==> src/rtl/chess_pkg.sv <==
// Shared chess types and display colours for the board renderer.
// The board nibble layout is {colour, piece[2:0]}.
package chess_pkg;

  typedef enum logic [2:0] {
    NONE   = 3'd0,
    PAWN   = 3'd1,
    KNIGHT = 3'd2,
    BISHOP = 3'd3,
    ROOK   = 3'd4,
    QUEEN  = 3'd5,
    KING   = 3'd6,
    MARKER = 3'd7
  } piece_e;

  typedef enum logic {
    COLOR_WHITE = 1'b0,
    COLOR_BLACK = 1'b1
  } color_e;

  typedef struct packed {
    color_e color;
    piece_e piece;
  } square_t;

  typedef logic [7:0] rgb_t;

  // {R[2:0], G[2:0], B[1:0]}
  localparam rgb_t RGB_BLACK       = 8'h00;
  localparam rgb_t RGB_CURSOR      = 8'h03;
  localparam rgb_t RGB_SELECT      = 8'hE0;
  localparam rgb_t RGB_PIECE_BLACK = 8'h25;
  localparam rgb_t RGB_PIECE_WHITE = 8'hFF;
  localparam rgb_t RGB_LAST        = 8'hD8;
  localparam rgb_t RGB_DARK        = 8'hA0;
  localparam rgb_t RGB_LIGHT       = 8'hFA;

  function automatic logic is_piece(input piece_e p);
    return (p >= PAWN) && (p <= KING);
  endfunction

endpackage

==> src/rtl/piece_art_rom.sv <==
// Combinational 8x8 piece bitmaps; row[0] is the leftmost art pixel.
// Empty squares and the marker code have no art.
module piece_art_rom
  import chess_pkg::*;
(
  input  logic [2:0] piece,
  input  logic [2:0] ay,
  output logic [0:7] row
);

  localparam logic [7:0] PAWN_ART [0:7] = '{
    8'b00000000, 8'b00011000, 8'b00111100, 8'b00111100,
    8'b00011000, 8'b00111100, 8'b01111110, 8'b01111110
  };
  localparam logic [7:0] KNIGHT_ART [0:7] = '{
    8'b00000000, 8'b00111000, 8'b01111100, 8'b11101110,
    8'b00011110, 8'b00111100, 8'b01111110, 8'b01111110
  };
  localparam logic [7:0] BISHOP_ART [0:7] = '{
    8'b00011000, 8'b00111100, 8'b00110100, 8'b00111100,
    8'b00011000, 8'b00111100, 8'b01111110, 8'b01111110
  };
  localparam logic [7:0] ROOK_ART [0:7] = '{
    8'b00000000, 8'b01011010, 8'b01111110, 8'b00111100,
    8'b00111100, 8'b00111100, 8'b01111110, 8'b01111110
  };
  localparam logic [7:0] QUEEN_ART [0:7] = '{
    8'b01011010, 8'b01011010, 8'b01111110, 8'b00111100,
    8'b00111100, 8'b00111100, 8'b01111110, 8'b01111110
  };
  localparam logic [7:0] KING_ART [0:7] = '{
    8'b00011000, 8'b00111100, 8'b00011000, 8'b01111110,
    8'b00111100, 8'b00111100, 8'b01111110, 8'b01111110
  };

  always_comb begin
    // NOTE: default first so every path assigns row; a missing branch would infer a latch.
    row = '0;
    case (piece)
      PAWN:    row = PAWN_ART[ay];
      KNIGHT:  row = KNIGHT_ART[ay];
      BISHOP:  row = BISHOP_ART[ay];
      ROOK:    row = ROOK_ART[ay];
      QUEEN:   row = QUEEN_ART[ay];
      KING:    row = KING_ART[ay];
      default: row = '0;
    endcase
  end

endmodule

==> src/rtl/board_renderer.sv <==
// Two-stage chessboard pixel generator: stage 1 tracks square/art counters and
// fetches the board nibble and art row, stage 2 resolves the pixel colour.
module board_renderer
  import chess_pkg::*;
#(
  parameter int   SQ_SIZE      = 50,
  parameter int   ORIGIN_X     = 120,
  parameter int   ORIGIN_Y     = 40,
  parameter int   BORDER       = 5,
  parameter int   ART_SCALE    = 5,
  parameter int   BLINK_FRAMES = 30,
  parameter logic SYNC_IDLE    = 1'b1
) (
  input  logic         clk,
  input  logic         rst,
  input  logic [9:0]   hcount,
  input  logic [9:0]   vcount,
  input  logic         hsync_in,
  input  logic         vsync_in,
  input  logic         blank_in,
  input  logic [255:0] board,
  input  logic [5:0]   cursor_addr,
  input  logic [5:0]   select_addr,
  input  logic         select_en,
  input  logic [5:0]   last_from,
  input  logic [5:0]   last_to,
  input  logic         last_en,
  input  logic         flip,
  output logic [7:0]   rgb,
  output logic         hsync_out,
  output logic         vsync_out
);

  localparam int SW = $clog2(SQ_SIZE);
  localparam int AW = $clog2(ART_SCALE + 1);
  localparam int FW = 16;

  localparam logic [9:0]    OX      = 10'(ORIGIN_X);
  localparam logic [9:0]    OY      = 10'(ORIGIN_Y);
  localparam logic [SW-1:0] S_LAST  = SW'(SQ_SIZE - 1);
  localparam logic [SW-1:0] B_LO    = SW'(BORDER);
  localparam logic [SW-1:0] B_HI    = SW'(SQ_SIZE - BORDER);
  localparam logic [SW-1:0] ART_HI  = SW'(BORDER + 8 * ART_SCALE);
  localparam logic [AW-1:0] A_LAST  = AW'(ART_SCALE - 1);
  localparam logic [FW-1:0] F_LAST  = FW'((BLINK_FRAMES > 0) ? BLINK_FRAMES - 1 : 0);

  // One axis of the board walk: square index, pixel within square, art cell.
  typedef struct packed {
    logic          in;
    logic [2:0]    sq;
    logic [SW-1:0] pos;
    logic [2:0]    art;
    logic [AW-1:0] sub;
  } axis_t;

  function automatic axis_t axis_step(input axis_t cur, input logic load);
    axis_t nxt;
    nxt = cur;
    if (load) begin
      nxt.in  = 1'b1;
      nxt.sq  = 3'd0;
      nxt.pos = '0;
    end else if (cur.in) begin
      if (cur.pos == S_LAST) begin
        nxt.pos = '0;
        nxt.sq  = cur.sq + 3'd1;
        if (cur.sq == 3'd7) nxt.in = 1'b0;
      end else begin
        nxt.pos = cur.pos + 1'b1;
      end
    end
    // Art cells restart at the first inner pixel so no division is needed.
    if (nxt.pos == B_LO) begin
      nxt.art = 3'd0;
      nxt.sub = '0;
    end else if (cur.sub == A_LAST) begin
      nxt.sub = '0;
      nxt.art = cur.art + 3'd1;
    end else begin
      nxt.sub = cur.sub + 1'b1;
    end
    return nxt;
  endfunction

  axis_t      x_q, y_q, x_nxt, y_nxt;
  logic [5:0] disp_n, idx_n, idx_q;
  square_t    sq_n, sq_q;
  logic [0:7] art_row_n, art_q;
  logic       hs_d1, vs_d1, blank_d1;
  logic [FW-1:0] frame_cnt;
  logic       blink_on;

  always_comb begin
    x_nxt  = axis_step(x_q, hcount == OX);
    y_nxt  = (hcount == 10'd0) ? axis_step(y_q, vcount == OY) : y_q;
    disp_n = {y_nxt.sq, x_nxt.sq};
    idx_n  = flip ? (6'd63 - disp_n) : disp_n;
    sq_n   = square_t'(board[{idx_n, 2'b00} +: 4]);
  end

  piece_art_rom u_art (
    .piece (sq_n.piece),
    .ay    (y_nxt.art),
    .row   (art_row_n)
  );

  // Stage 1: counters and delayed timing signals.
  always_ff @(posedge clk) begin
    if (rst) begin
      x_q      <= '0;
      y_q      <= '0;
      hs_d1    <= SYNC_IDLE;
      vs_d1    <= SYNC_IDLE;
      blank_d1 <= 1'b1;
    end else begin
      // NOTE: non-blocking so each register samples the pre-edge value of the others.
      x_q      <= x_nxt;
      y_q      <= y_nxt;
      hs_d1    <= hsync_in;
      vs_d1    <= vsync_in;
      blank_d1 <= blank_in;
    end
  end

  // NOTE: fetched data carries no reset; in_x/in_y are reset and mask it until valid.
  always_ff @(posedge clk) begin
    sq_q  <= sq_n;
    idx_q <= idx_n;
    art_q <= art_row_n;
  end

  always_ff @(posedge clk) begin
    if (rst) begin
      frame_cnt <= '0;
      blink_on  <= 1'b1;
    end else if (BLINK_FRAMES != 0 && hcount == 10'd0 && vcount == 10'd0) begin
      if (frame_cnt == F_LAST) begin
        frame_cnt <= '0;
        blink_on  <= ~blink_on;
      end else begin
        frame_cnt <= frame_cnt + 1'b1;
      end
    end
  end

  // Stage 2: colour priority.
  logic border, art_valid, art_bit;
  rgb_t sq_colour, colour;

  always_comb begin
    border    = (x_q.pos < B_LO) || (x_q.pos >= B_HI) ||
                (y_q.pos < B_LO) || (y_q.pos >= B_HI);
    art_valid = (x_q.pos >= B_LO) && (x_q.pos < ART_HI) &&
                (y_q.pos >= B_LO) && (y_q.pos < ART_HI);
    art_bit   = art_q[x_q.art];
    sq_colour = (y_q.sq[0] ^ x_q.sq[0]) ? RGB_DARK : RGB_LIGHT;
    colour    = sq_colour;
    if (!x_q.in || !y_q.in || blank_d1) begin
      colour = RGB_BLACK;
    end else if (border) begin
      if (blink_on && idx_q == cursor_addr)
        colour = RGB_CURSOR;
      else if (select_en && idx_q == select_addr)
        colour = RGB_SELECT;
    end else if (art_valid && art_bit && is_piece(sq_q.piece)) begin
      colour = (sq_q.color == COLOR_BLACK) ? RGB_PIECE_BLACK : RGB_PIECE_WHITE;
    end else if (art_valid && sq_q.piece == MARKER) begin
      colour = RGB_BLACK;
    end else if (last_en && (idx_q == last_from || idx_q == last_to)) begin
      colour = RGB_LAST;
    end
  end

  always_ff @(posedge clk) begin
    if (rst) begin
      rgb       <= RGB_BLACK;
      hsync_out <= SYNC_IDLE;
      vsync_out <= SYNC_IDLE;
    end else begin
      rgb       <= colour;
      hsync_out <= hs_d1;
      vsync_out <= vs_d1;
    end
  end

endmodule
==> config.mk <==
export PLATFORM = ihp-sg13g2
export DESIGN_NAME = board_renderer
export DESIGN_NICKNAME = d
export VERILOG_FILES = /design/src/rtl/chess_pkg.sv /design/src/rtl/piece_art_rom.sv /design/src/rtl/board_renderer.sv
export SDC_FILE = /design/constraint.sdc
export NUM_CORES = 1
export LEC_CHECK = 0
export BUFFER_PORTS_ARGS = -buffer_cell sg13g2_buf_2
export CORE_UTILIZATION = 31
export DETAILED_ROUTE_END_ITERATION = 8
export GPL_TIMING_DRIVEN = 0
export PLACE_DENSITY = 0.63
export SETUP_SLACK_MARGIN = 0.1
export SYNTH_ARGS = -nofsm -noshare
export SYNTH_HDL_FRONTEND = slang
export SYNTH_SLANG_ARGS = --single-unit
==> constraint.sdc <==
create_clock -name clk -period 3.4 [get_ports clk]
set_input_delay 0.17 -clock clk [delete_from_list [all_inputs] [get_ports clk]]
set_output_delay 0.17 -clock clk [all_outputs]
set_load 0.03 [all_outputs]
---- Yosys cells after proc, flatten, opt, wreduce, memory -nomap -nowiden ----
Memory sizes are Yosys's and may differ from the RTL's.
Cells that the tools add are included.
operators by class
  add/subtract/negate cells ............... 10
  magnitude comparators ................... 12
  eq/ne operators ......................... 22
  shift operators ......................... 1
  muxes and demuxes ....................... 40
  bitwise operators ....................... 4
  reduce and logical (&&, ||, !) cells .... 25
operators by type and width
  kind                     count
  $shiftx A256 B9 Y4       1
  $mux W8                  17
  $pmux W8 S6              1
  $mux W10                 4
  $eq A3 B3 Y1 const B     8
  $eq A6 B6 Y1             4
  $mux W6                  4
  $mux W7                  3
  $logic_not A10 Y1        2
  $add A3 B1 Y3 const B    6
  $add A16 B1 Y16 const B  1
  $eq A16 B5 Y1 const B    1
  $mux W16                 1
  $mux W15                 1
  $add A6 B1 Y6 const B    2
  $eq A6 B3 Y1 const B     2
  $eq A6 B6 Y1 const B     2
  $ge A6 B3 Y1 const B     2
  $ge A6 B6 Y1 const B     2
  $lt A6 B3 Y1 const B     2
  $lt A6 B6 Y1 const B     2
  $logic_and A1 B1 Y1      11
  $eq A10 B6 Y1 const B    1
  $eq A10 B7 Y1 const B    1
  18 further kinds         33
storage, ports and cells
  bits in registers ....................... 80
  bits in read-only memories .............. 384
  input port bits ......................... 308
  output and inout port bits .............. 10
  memories ................................ 6
memories
  name              words  width  read ports  clocked after memory_dff  wr ports  line                 RTL
  (name not given)  8      8      1           0                         0         piece_art_rom.sv:44  QUEEN: row = QUEEN_ART[ay];
  (name not given)  8      8      1           0                         0         piece_art_rom.sv:40  PAWN: row = PAWN_ART[ay];
  (name not given)  8      8      1           0                         0         piece_art_rom.sv:42  BISHOP: row = BISHOP_ART[ay];
  (name not given)  8      8      1           0                         0         piece_art_rom.sv:41  KNIGHT: row = KNIGHT_ART[ay];
  (name not given)  8      8      1           0                         0         piece_art_rom.sv:43  ROOK: row = ROOK_ART[ay];
  (name not given)  8      8      1           0                         0         piece_art_rom.sv:45  KING: row = KING_ART[ay];

---- Depth between registers and ports, before layout ----
Gate-level depths: netlist (run 1).
  depth after elaboration ................. 13
  mapped depth ............................ 21
  gate-level depth less buffers ........... 14

---- Hierarchy ----
A second synthesis (run 1) with hierarchy kept.
unflattened totals
  cell total of the unflattened synthesis .. 783
  area total of the unflattened synthesis .. 12,859.4 um^2
by module, submodules not included
  module          times used  cells an instance  area an instance (um^2)  seq. area each (um^2)
  board_renderer  1           727                12,309.7                 3,870.1
  piece_art_rom   1           56                 549.7                    0.0

---- Worst setup path after synthesis (run 1) ----
No wires, ideal clock.
  kind .................................... register to register
  from .................................... reg x_q[9] (netlist name)
  to ...................................... reg sq_q[3] (netlist name)
  library setup time ...................... 0.122 ns
  data arrival time ....................... 2.314 ns
  slack ................................... 0.964 ns
  cell stages (with the launch flop) ...... 17
  path buffers ............................ 6
  cell sequence ........................... dfrbpq_1 buf_8 or2_1 buf_4 nor4_1 xnor2_1 nor3_1 nor2_1 buf_4 inv_1 buf_4 buf_4 buf_2 mux4_1 mux2_1 mux4_1 mux2_1
RTL lines
  what                    line                   RTL
  start, declared         board_renderer.sv:85   axis_t x_q, y_q, x_nxt, y_nxt;
  start signal, assigned  board_renderer.sv:117  x_q <= x_nxt;
  end signal, assigned    board_renderer.sv:127  sq_q <= sq_n;
  end, declared           board_renderer.sv:87   square_t sq_n, sq_q;

---- Worst setup path after layout (run 1) ----
  from .................................... reg x_q[12] (netlist name)
  to ...................................... reg art_q[5] (netlist name)
between the ends
  cells in the longest elaborated chain, start to end .. 9
  elaborated cells between the ends (all ways) .. 14
  classes of those cells .................. add/sub (2); eq/ne (6); shift (1); mux (5)
RTL lines
  what                                        line                   RTL
  $add A3 B1 Y3                               board_renderer.sv:66   nxt.sq = cur.sq + 3'd1;
  $mux W4                                     board_renderer.sv:64   if (cur.pos == S_LAST) begin
  $mux W10 *                                  board_renderer.sv:63   end else if (cur.in) begin
  $mux W10 *                                  board_renderer.sv:59   if (load) begin
  $sub A6 B6 Y6                               board_renderer.sv:97   idx_n = flip ? (6'd63 - disp_n) : disp_n;
  $mux W6 *                                   board_renderer.sv:97
  $shiftx A256 B9 Y4 *                        board_renderer.sv:98   sq_n = square_t'(board[{idx_n, 2'b00} +: 4]);
  $eq A3 B3 Y1, or another cell as far along  piece_art_rom.sv:39    case (piece)
  $pmux W8 S6 *                               piece_art_rom.sv:39
  end signal, assigned                        board_renderer.sv:129  art_q <= art_row_n;
  end, declared                               board_renderer.sv:88   logic [0:7] art_row_n, art_q;
Every way passes the cells marked *; elsewhere a longest branch is shown, timed or not.
A chain may end at the register's enable or synchronous reset.

==> metrics, run 1 <==
cell seen most often among critical-path stages=buf_1; H-tree levels=4; worst-case vdd ir drop=0.00300 V; Metal3 WL=20800 um; largest net degree at the start of global routing=17; Rows=55; maximum capacitance violations=0; synthesized instance count=933; Peak Freq=0.320 GHz; Reg clk slew, reported paths=30 ps; Layout Nets=1733; CP max stage cell=mux4_1; TritonCTS Buffers=17; WL Metal4=2080 um; diodes inserted=0; failing checks=fanout limit; R2R Setup Slk=280 ps; Post-Syn Area per Cell=15.1 um2; max-slew violations=0; Ys Warns=1; initial core utilization=0.319; max_slew headroom=0.834; via count of the first global-routing pass=8990; hold depth=2; worst path required time=3550 ps; Die Wd=248 um; via count=8629; RR Endpoint=art_q[5]$_SDFF_PN0_; WS Path Type=register to register; status=finished with violations; Layout area overhead=34.9%; initial antenna violation count=0; Placer Congestion=0.680; sequential area share after synthesis=0.272; Fin. Hold Viols=0; DR WL/cell=31.3 um; well tap count=0; Setup WS post-layout=278 ps; min-delay worst type=input pin to register; CP arrival=3270 ps; max-fanout violation count=1; top post-synthesis cells by area=dfrbpq_1, mux4_1, mux2_1, nor2_1, xnor2_1; Metal2 wire length=21800 um; top cell type's share of synthesized area=0.272; deepest clock path buffer count=2; Netlist cell types=36; via density per instance=6.06; DR top layer=Metal4; Die Area=61500 um2; first-pass GRT wire length=64600 um; Startpoint Class=register; Min-Delay Startpoint=vsync_in; Slew @ Worst Pin=415 ps; I/O pins=318; reg-to-reg startpoint=x_q[12]$_SDFF_PP0_; Placement Setup Slack=-487 ps; Core Footprint=44100 um2; Cell Area, Synth=14100 um2; root buf cell=buf_8; Synth area leader=dfrbpq_1; CP peak stage delay=210 ps; DRC viols=0; fin crit period=3120 ps; skew final=3.06 ps; Leak=1680 nW; Clk Latency, worst-skew pair=290 ps; predominant post-synthesis flop cell=dfrbpq_1; share of cells above drive strength 1=0.286; setup TNS=0 ps; Cell Pwr Density=147 nW/um2; Post-DRT Antenna Nets=0; RSZ-0062 raised after global routing=false; Reg2Reg Depth=30; hpwl dp=37900 um; final setup vio count=0; DR pass1 iterations=4; CTS tree=done; Worst Path Max Fanout=8; endpoint type of the worst setup path=register; GRT Resource Usage Total=0.0933; Fin Hold WS=36.8 ps; Routed Wire Length=44700 um; WHS Endpoint=vs_d1$_SDFF_PP1_; Seq cells post-synth=78; Die H=248 um; port bufs=316; Final period util=0.918; CTS Sinks=78; Congestion Overflow GR=0; Iter 0 DRT Violations=651
-- worst max-delay path: cells and delay by family (launching register included) --
kind	cells	cell delay, ps
buf+inv	19	1500
mux	1	210
simple gates	5	570
compound gates	5	480
flops	1	170
-- synthesized netlist by cell type, types with 8 or more instances --
| cell | instances |
|---|---|
| or3_1 | 9 |
| a22oi_1 | 23 |
| and3_1 | 16 |
| and4_1 | 9 |
| nand3b_1 | 8 |
| buf_2 | 19 |
| mux4_1 | 53 |
| xor2_1 | 23 |
| nor2b_1 | 9 |
| or2_1 | 14 |
| nor4_1 | 25 |
| buf_4 | 16 |
| inv_1 | 51 |
| nand2b_1 | 13 |
| a21o_1 | 10 |
| dfrbpq_1 | 78 |
| a21oi_1 | 55 |
| and2_1 | 22 |
| nand3_1 | 36 |
| buf_1 | 53 |
| xnor2_1 | 39 |
| nor3_1 | 34 |
| o21ai_1 | 45 |
| mux2_1 | 52 |
| nand2_1 | 63 |
| nor2_1 | 92 |
| a221oi_1 | 23 |
| nand4_1 | 25 |
-- state kept, by name, indices dropped and copies added (netlist names) --
name       count
sq_q           4
art_q          7
blink_on       1
x_q           16
blank_d1       1
rgb            7
y_q           16
hs_d1          1
vsync_out      1
vs_d1          1
idx_q          6
frame_cnt     16
hsync_out      1
-- cells by family (layout without fill, tap and decap cells) --
kind of cell,count (synthesis),in the layout,share of synthesized area
XOR/XNOR,62,62,0.0641
multiplexers,105,105,0.211
buffers and inverters,150,565,0.0900
AND/OR/NAND/NOR,380,380,0.246
AO/OA/AOI/OAI,157,157,0.116
flip-flops,78,78,0.272
other,1,78,0.000517
-- metal layers --
layer   up-vias  track usage
Metal5        -            0
Metal4        0      0.00439
Metal3      290        0.156
Metal2     3967        0.219
Metal1     4372            -
-- through the flow --
stage          cell area, um2  instances  power, W   util
2_1_floorplan           14600       1010   0.00156      -
3_3_place_gp            17500       1326   0.00174  0.396
3_5_place_dp            17900       1380   0.00176  0.405
4_1_cts                 18700       1405   0.00279  0.425
5_1_grt                 19000       1425   0.00288  0.430
6_report                19000       1425   0.00278  0.430
-- cell type report --
cell class	instances	area, um2
Fill cell	2765	25100
Tie cell	78	566
Clock inverter	2	10.9
Inverter	55	310
Buffer	95	965
Timing Repair Buffer	396	3530
Clock buffer	17	749
Multi-Input combinational cell	704	9010
Sequential cell	78	3820
-- report_power, final --
| part | internal, W | switching (W) | total [W] |
|---|---|---|---|
| Sequential | 0.00127 | 0.00000758 | 0.00128 |
| Combinational | 0.000278 | 0.000211 | 0.000490 |
| Clock | 0.000705 | 0.000310 | 0.00102 |
| Total | 0.00225 | 0.000528 | 0.00278 |
-- timing repair --
action | 4_1_cts | 5_1_grt
setup buffers | 6 | 20
hold buffers | 0 | 0
resized for setup | 15 | 19
setup endpoints to repair | 9 | 7
pin swaps | 7 | 15
-- worst max path at each step --
| stage | startpoint | endpoint | slack [ps] | cells past startpoint |
|---|---|---|---|---|
| after floorplan | x_q[9]$_SDFF_PP0_ | sq_q[3]$_DFF_P_ | 960 | 16 |
| after global placement | hcount[7] | art_q[5]$_SDFF_PN0_ | 160 | 17 |
| after detailed placement | hcount[7] | art_q[3]$_SDFF_PN0_ | -490 | 21 |
| after CTS | x_q[12]$_SDFF_PP0_ | art_q[6]$_SDFF_PN0_ | 100 | 25 |
| after global routing | x_q[12]$_SDFF_PP0_ | art_q[5]$_SDFF_PN0_ | 40 | 30 |
| final | x_q[12]$_SDFF_PP0_ | art_q[5]$_SDFF_PN0_ | 280 | 30 |
-- cells in the final DEF (no fill, tap or decap), types with 4 or more instances in the layout --
master	Yosys	routed
tiehi	1	78
and3_1	16	16
a22oi_1	23	23
mux2_1	52	52
buf_4	16	27
a221oi_1	23	23
buf_8	7	8
buf_16	0	16
buf_1	53	114
nor3_1	34	33
and4_1	9	9
nand3b_1	8	8
nor2_1	92	92
buf_2	19	343
xor2_1	23	23
mux4_1	53	53
o21ai_1	45	45
inv_1	51	53
nor2b_1	9	8
xnor2_1	39	39
nor4_2	1	4
nand2b_1	13	13
or2_1	14	14
a21o_1	10	10
nand4_1	25	25
nor4_1	25	22
a21oi_1	55	54
nand2_1	63	63
or3_1	9	9
dfrbpq_1	78	78
and2_1	22	22
nand3_1	36	36
Power figures use the tool's default switching activity.
==> run 2: changes to the inputs <==
- ABC_AREA: not set -> 1
- SKIP_LAST_GASP: not set -> 1
- clock period: 3.4 -> 3.7 ns (I/O delays scaled with it)
==> metrics, run 2 <==
CP peak stage delay=260 ps; predominant post-synthesis flop cell=dfrbpq_1; Netlist cell types=34; Iter 0 DRT Violations=555; cell seen most often among critical-path stages=nand3_1; fillers=2832; diodes inserted=0; worst path required time=3860 ps; well tap count=0; Fin. Hold Viols=0; root buf cell=buf_8; cell with the most instances after synthesis=nand3_1; Synth area leader=dfrbpq_1; largest net degree at the start of global routing=17; Slew @ Worst Pin=321 ps; via count=9113; Ys Warns=1; Core Footprint=42300 um2; port bufs=315; Cell Area, Synth=13400 um2; TritonCTS Buffers=17; synthesized instance count=1160; endpoint type of the worst setup path=register; post-CTS sizing=0; Cell Pwr Density=140 nW/um2; Startpoint Class=register; share of cells above drive strength 1=0.260; Placer Congestion=0.636; Routed Wire Length=43700 um; Layout Nets=1939; min-delay worst type=input pin to register; final setup vio count=0; Peak Freq=0.309 GHz; Min-Delay Startpoint=blank_in; max_slew headroom=0.872; Die H=243 um; I/O pins=318; top cells by count, synth=nand3_1, nand2b_1, nand2_1; DRC viols=0; initial antenna violation count=0; top cell type's share of synthesized area=0.285; Worst Path Max Fanout=8; WS Path Type=register to register; sequential area share after synthesis=0.285; top post-synthesis cells by area=dfrbpq_1, nand3_1, nand2b_1, nand2_1, inv_1; RSZ-0062 raised after global routing=false; Final period util=0.875; CP max stage cell=buf_1; deepest clock path buffer count=2; Leak=1590 nW; hpwl dp=37800 um; post-CTS setup repair buffer count=0; fin crit period=3240 ps; initial core utilization=0.317; Reg clk slew, reported paths=30 ps; biggest registers after layout=frame_cnt x16, x_q x16, y_q x16; commonest non-fill, non-tap cell in the layout=buf_2; first-pass GRT wire length=64300 um; via density per instance=5.59; max-fanout violation count=1; failing checks=fanout limit; most frequent cells in the layout=buf_2, nand3_1, nand2b_1; via count of the first global-routing pass=9219; Clk Latency, worst-skew pair=290 ps; setup TNS=0 ps; CP arrival=3400 ps; DR WL/cell=26.8 um; Die Area=59000 um2; Crit path max-delay family=simple AND/OR/NAND/NOR gates; max-slew violations=0; Post-DRT Antenna Nets=0; worst-case vdd ir drop=0.00435 V; cts hold-fix bufs=0; status=finished with violations; Worst setup startpoint=x_q[11]$_SDFF_PP0_; maximum capacitance violations=0; CTS Sinks=78; fin cells=1631; H-tree levels=4; DR pass1 iterations=4; skew final=5.56 ps; CTS tree=done; Multi-input gate area=7920 um2; Layout area overhead=34.4%; Congestion Overflow GR=0; Placed Instances=1612; GRT Resource Usage Total=0.0963; sequential cell area=3820 um2; Die Wd=243 um; Seq cells post-synth=78; reg-to-reg startpoint=x_q[11]$_SDFF_PP0_; CP bufs+invs=8; Post-Syn Area per Cell=11.6 um2; Rows=54
[run 2: cell count changes after synthesis, moves of 52 or more]
cell and delta:
nand3_1 +190, nand2b_1 +148, nand2_1 +78, inv_1 +75, mux4_1 -53, mux2_1 -52
[run 2: layout make-up]
class	count	share of cell area
clock buffer	17	0.0416
sequential	78	0.212
tie	78	0.0314
clock inverter	2	0.000604
buffer	68	0.0511
multi-input combinational	881	0.440
inverter	132	0.0409
timing repair buffer	375	0.183
[run 2: worst paths after layout]
check | slack (ps) | cells after the start | to
min | 50 | 2 | blank_d1$_SDFF_PP1_
min reg2reg | 260 | 1 | x_q[0]$_SDFF_PP0_
max | 460 | 27 | art_q[6]$_SDFF_PN0_
max reg2reg | 460 | 27 | art_q[6]$_SDFF_PN0_
[run 2: kinds of logic after synthesis]
kind of cell,after synthesis,share of synthesized area
and+or+nand+nor,734,0.479
buffers and inverters,200,0.124
AOI/OAI and AO/OA,131,0.0943
DFF,78,0.285
xor gates and xnor gates,16,0.0173
other,1,0.000541
[run 2: per-layer routing]
layer	track usage	vias to the layer above	wire, um
Metal1	-	4720	-
Metal2	0.226	4073	21000
Metal3	0.162	310	20400
Metal4	0.00281	10	2200
Metal5	0	-	61
[run 2: metrics by stage]
stage,total power [W],area [um2],hold WS [ps],utilization,setup WS [ps]
CTS,0.00254,18000,38.7,0.426,484
finish,0.00253,18000,54.6,0.426,464
global route,0.00263,18000,27.6,0.426,104
global placement,0.00159,16800,257,0.397,1230
detailed placement,0.00161,17300,257,0.408,463
floorplan,0.00142,14000,244,-,1760
[run 2: power breakdown]
part | total (W) | internal, W | switching (W)
sequential | 0.00117 | 0.00116 | 0.00000763
combinational | 0.000441 | 0.000220 | 0.000221
clock | 0.000914 | 0.000647 | 0.000266
[run 2: worst register-to-register path: stages, from the launching register on]
cell and delay, ps:
dfrbpq_1 220, nand2_2 70, nor2_2 100, nand3_1 170, nor2_1 90, nor2b_1 80, nand2_2 60, nand2_2 50
nand2_1 60, buf_8 90, buf_1 200, buf_8 130, buf_1 260, buf_8 160, buf_1 210, nand3_1 130
nand3_1 60, nand3_1 90, nand3_1 60, nand3_1 140, nand2_1 70, buf_4 100, buf_1 160, nor2_2 120
nand2_2 60, nand2_1 60, nand2_1 50, nand3_1 70
==> run 3: changes to the inputs <==
- ABC_AREA: 1 -> not set
- HOLD_SLACK_MARGIN: not set -> 0.1
==> metrics, run 3 (synthesis gave the netlist of run 1 again) <==
Layout area overhead=33.9%; part of the power in combinational logic=0.174; GRT Resource Usage Total=0.0931; final setup vio count=0; Clock power frac=0.366; CP max stage cell=a221oi_1; Die H=248 um; Placement Cell Area=17900 um2; commonest non-fill, non-tap cell in the layout=buf_2; failing checks=fanout limit; WS Path Type=register to register; DR pass1 iterations=5; Setup WS post-layout=299 ps; via count of the first global-routing pass=8995; status=finished with violations; H-tree levels=4; Congestion Overflow GR=0; via count=8529; Fin Hold WS=203 ps; CTS Sinks=78; Switch Pwr=0.000483 W; worst-case vdd ir drop=0.00275 V; I/O pins=318; Die Wd=248 um; well tap count=0; Post-DRT Antenna Nets=0; Fin. Hold Viols=0; Crit path max-delay family=buffers and inverters; Peak Freq=0.294 GHz; first-pass GRT wire length=64500 um; skew final=3.43 ps; Final Cell Area=18800 um2; Layout Nets=1720; Leak=1690 nW; DR WL/cell=31.4 um; maximum capacitance violations=0; Worst Path Max Fanout=8; Placement Setup Slack=-202 ps; most frequent cells in the layout=buf_2, buf_1, nor2_1; port bufs=316; R2R Setup Slk=300 ps; share of power burned in registers=0.460; Final period util=0.919; worst path required time=3860 ps; Die Area=61500 um2; max_slew headroom=0.834; Clk Latency, worst-skew pair=290 ps; hpwl dp=37900 um; Routed Wire Length=44300 um; Slew @ Worst Pin=417 ps; Rows=55; share of cells above drive strength 1=0.282; CP peak stage delay=210 ps; TritonCTS Buffers=17; Sw Share=0.189; deepest clock path buffer count=2; Startpoint Class=register; root buf cell=buf_8; CP bufs+invs=14; DRC viols=0; endpoint type of the worst setup path=register; Reg clk slew, reported paths=30 ps; largest net degree at the start of global routing=17; fin crit period=3400 ps; cell seen most often among critical-path stages=buf_2; Core Footprint=44100 um2; Cell Pwr Density=135 nW/um2; via density per instance=6.04; CTS tree=done; biggest registers after layout=frame_cnt x16, x_q x16, y_q x16; max-slew violations=0; Iter 0 DRT Violations=655; diodes inserted=0; initial core utilization=0.319; RSZ-0062 raised after global routing=false; Placer Congestion=0.680; max-fanout violation count=1; CP arrival=3560 ps; min-delay worst type=input pin to register; internal power=0.00206 W; initial antenna violation count=0; fillers=2761
run 3: per-stage QoR:
stage               std cells  setup TNS, ps  utilization  total power, W
global placement         1326              0        0.396         0.00160
floorplan                1010              0            -         0.00143
CTS                      1405              0        0.424         0.00257
finish                   1412              0        0.427         0.00255
global route             1412              0        0.427         0.00264
detailed placement       1380           -916        0.405         0.00162
run 3: per-layer routing:
metal   track usage  wire [um]
Metal2        0.217      21500
Metal3        0.156      20700
Metal4      0.00601       2090
Metal5            0          7
run 3: final timing paths:
kind,start,endpoint,depth (start not counted)
worst max-delay path,x_q[12]$_SDFF_PP0_,art_q[6]$_SDFF_PN0_,25
worst min-delay path,last_en,rgb[1]$_SDFF_PP0_,4
worst max register to register,x_q[12]$_SDFF_PP0_,art_q[6]$_SDFF_PN0_,25
worst min register to register,vs_d1$_SDFF_PP1_,vsync_out$_SDFF_PP1_,1
run 3: timing repair:
action | 4_1_cts | 5_1_grt
cloned | 0 | 0
hold endpoints to repair | 3 | 0
endpoints found under the setup margin | 7 | 8
gates resized for setup | 3 | 11
setup buffers | 3 | 7
pin swaps | 2 | 5
hold buffers | 3 | 0
run 3: layout make-up:
type,count,area [um2],area share
clock inverter,2,10.9,0.000579
timing repair buffer,383,3410,0.181
tie,78,566,0.0301
buffer,95,954,0.0507
clock buffer,17,749,0.0398
inverter,55,310,0.0165
multi-input combinational,704,9000,0.478
sequential,78,3820,0.203
run 3: power groups by stage:
stage	Clock, W	Combinational (W)	Sequential, W
floorplan	0	0.000249	0.00118
global placement	0	0.000414	0.00118
detailed placement	0	0.000435	0.00118
CTS	0.000957	0.000439	0.00117
global route	0.000986	0.000476	0.00117
finish	0.000933	0.000443	0.00117
run 3: tightest hold or removal path: stages:
cell	delay, ps
buf_2	50
o21ai_1	80
nand3_1	60
a21oi_1	70
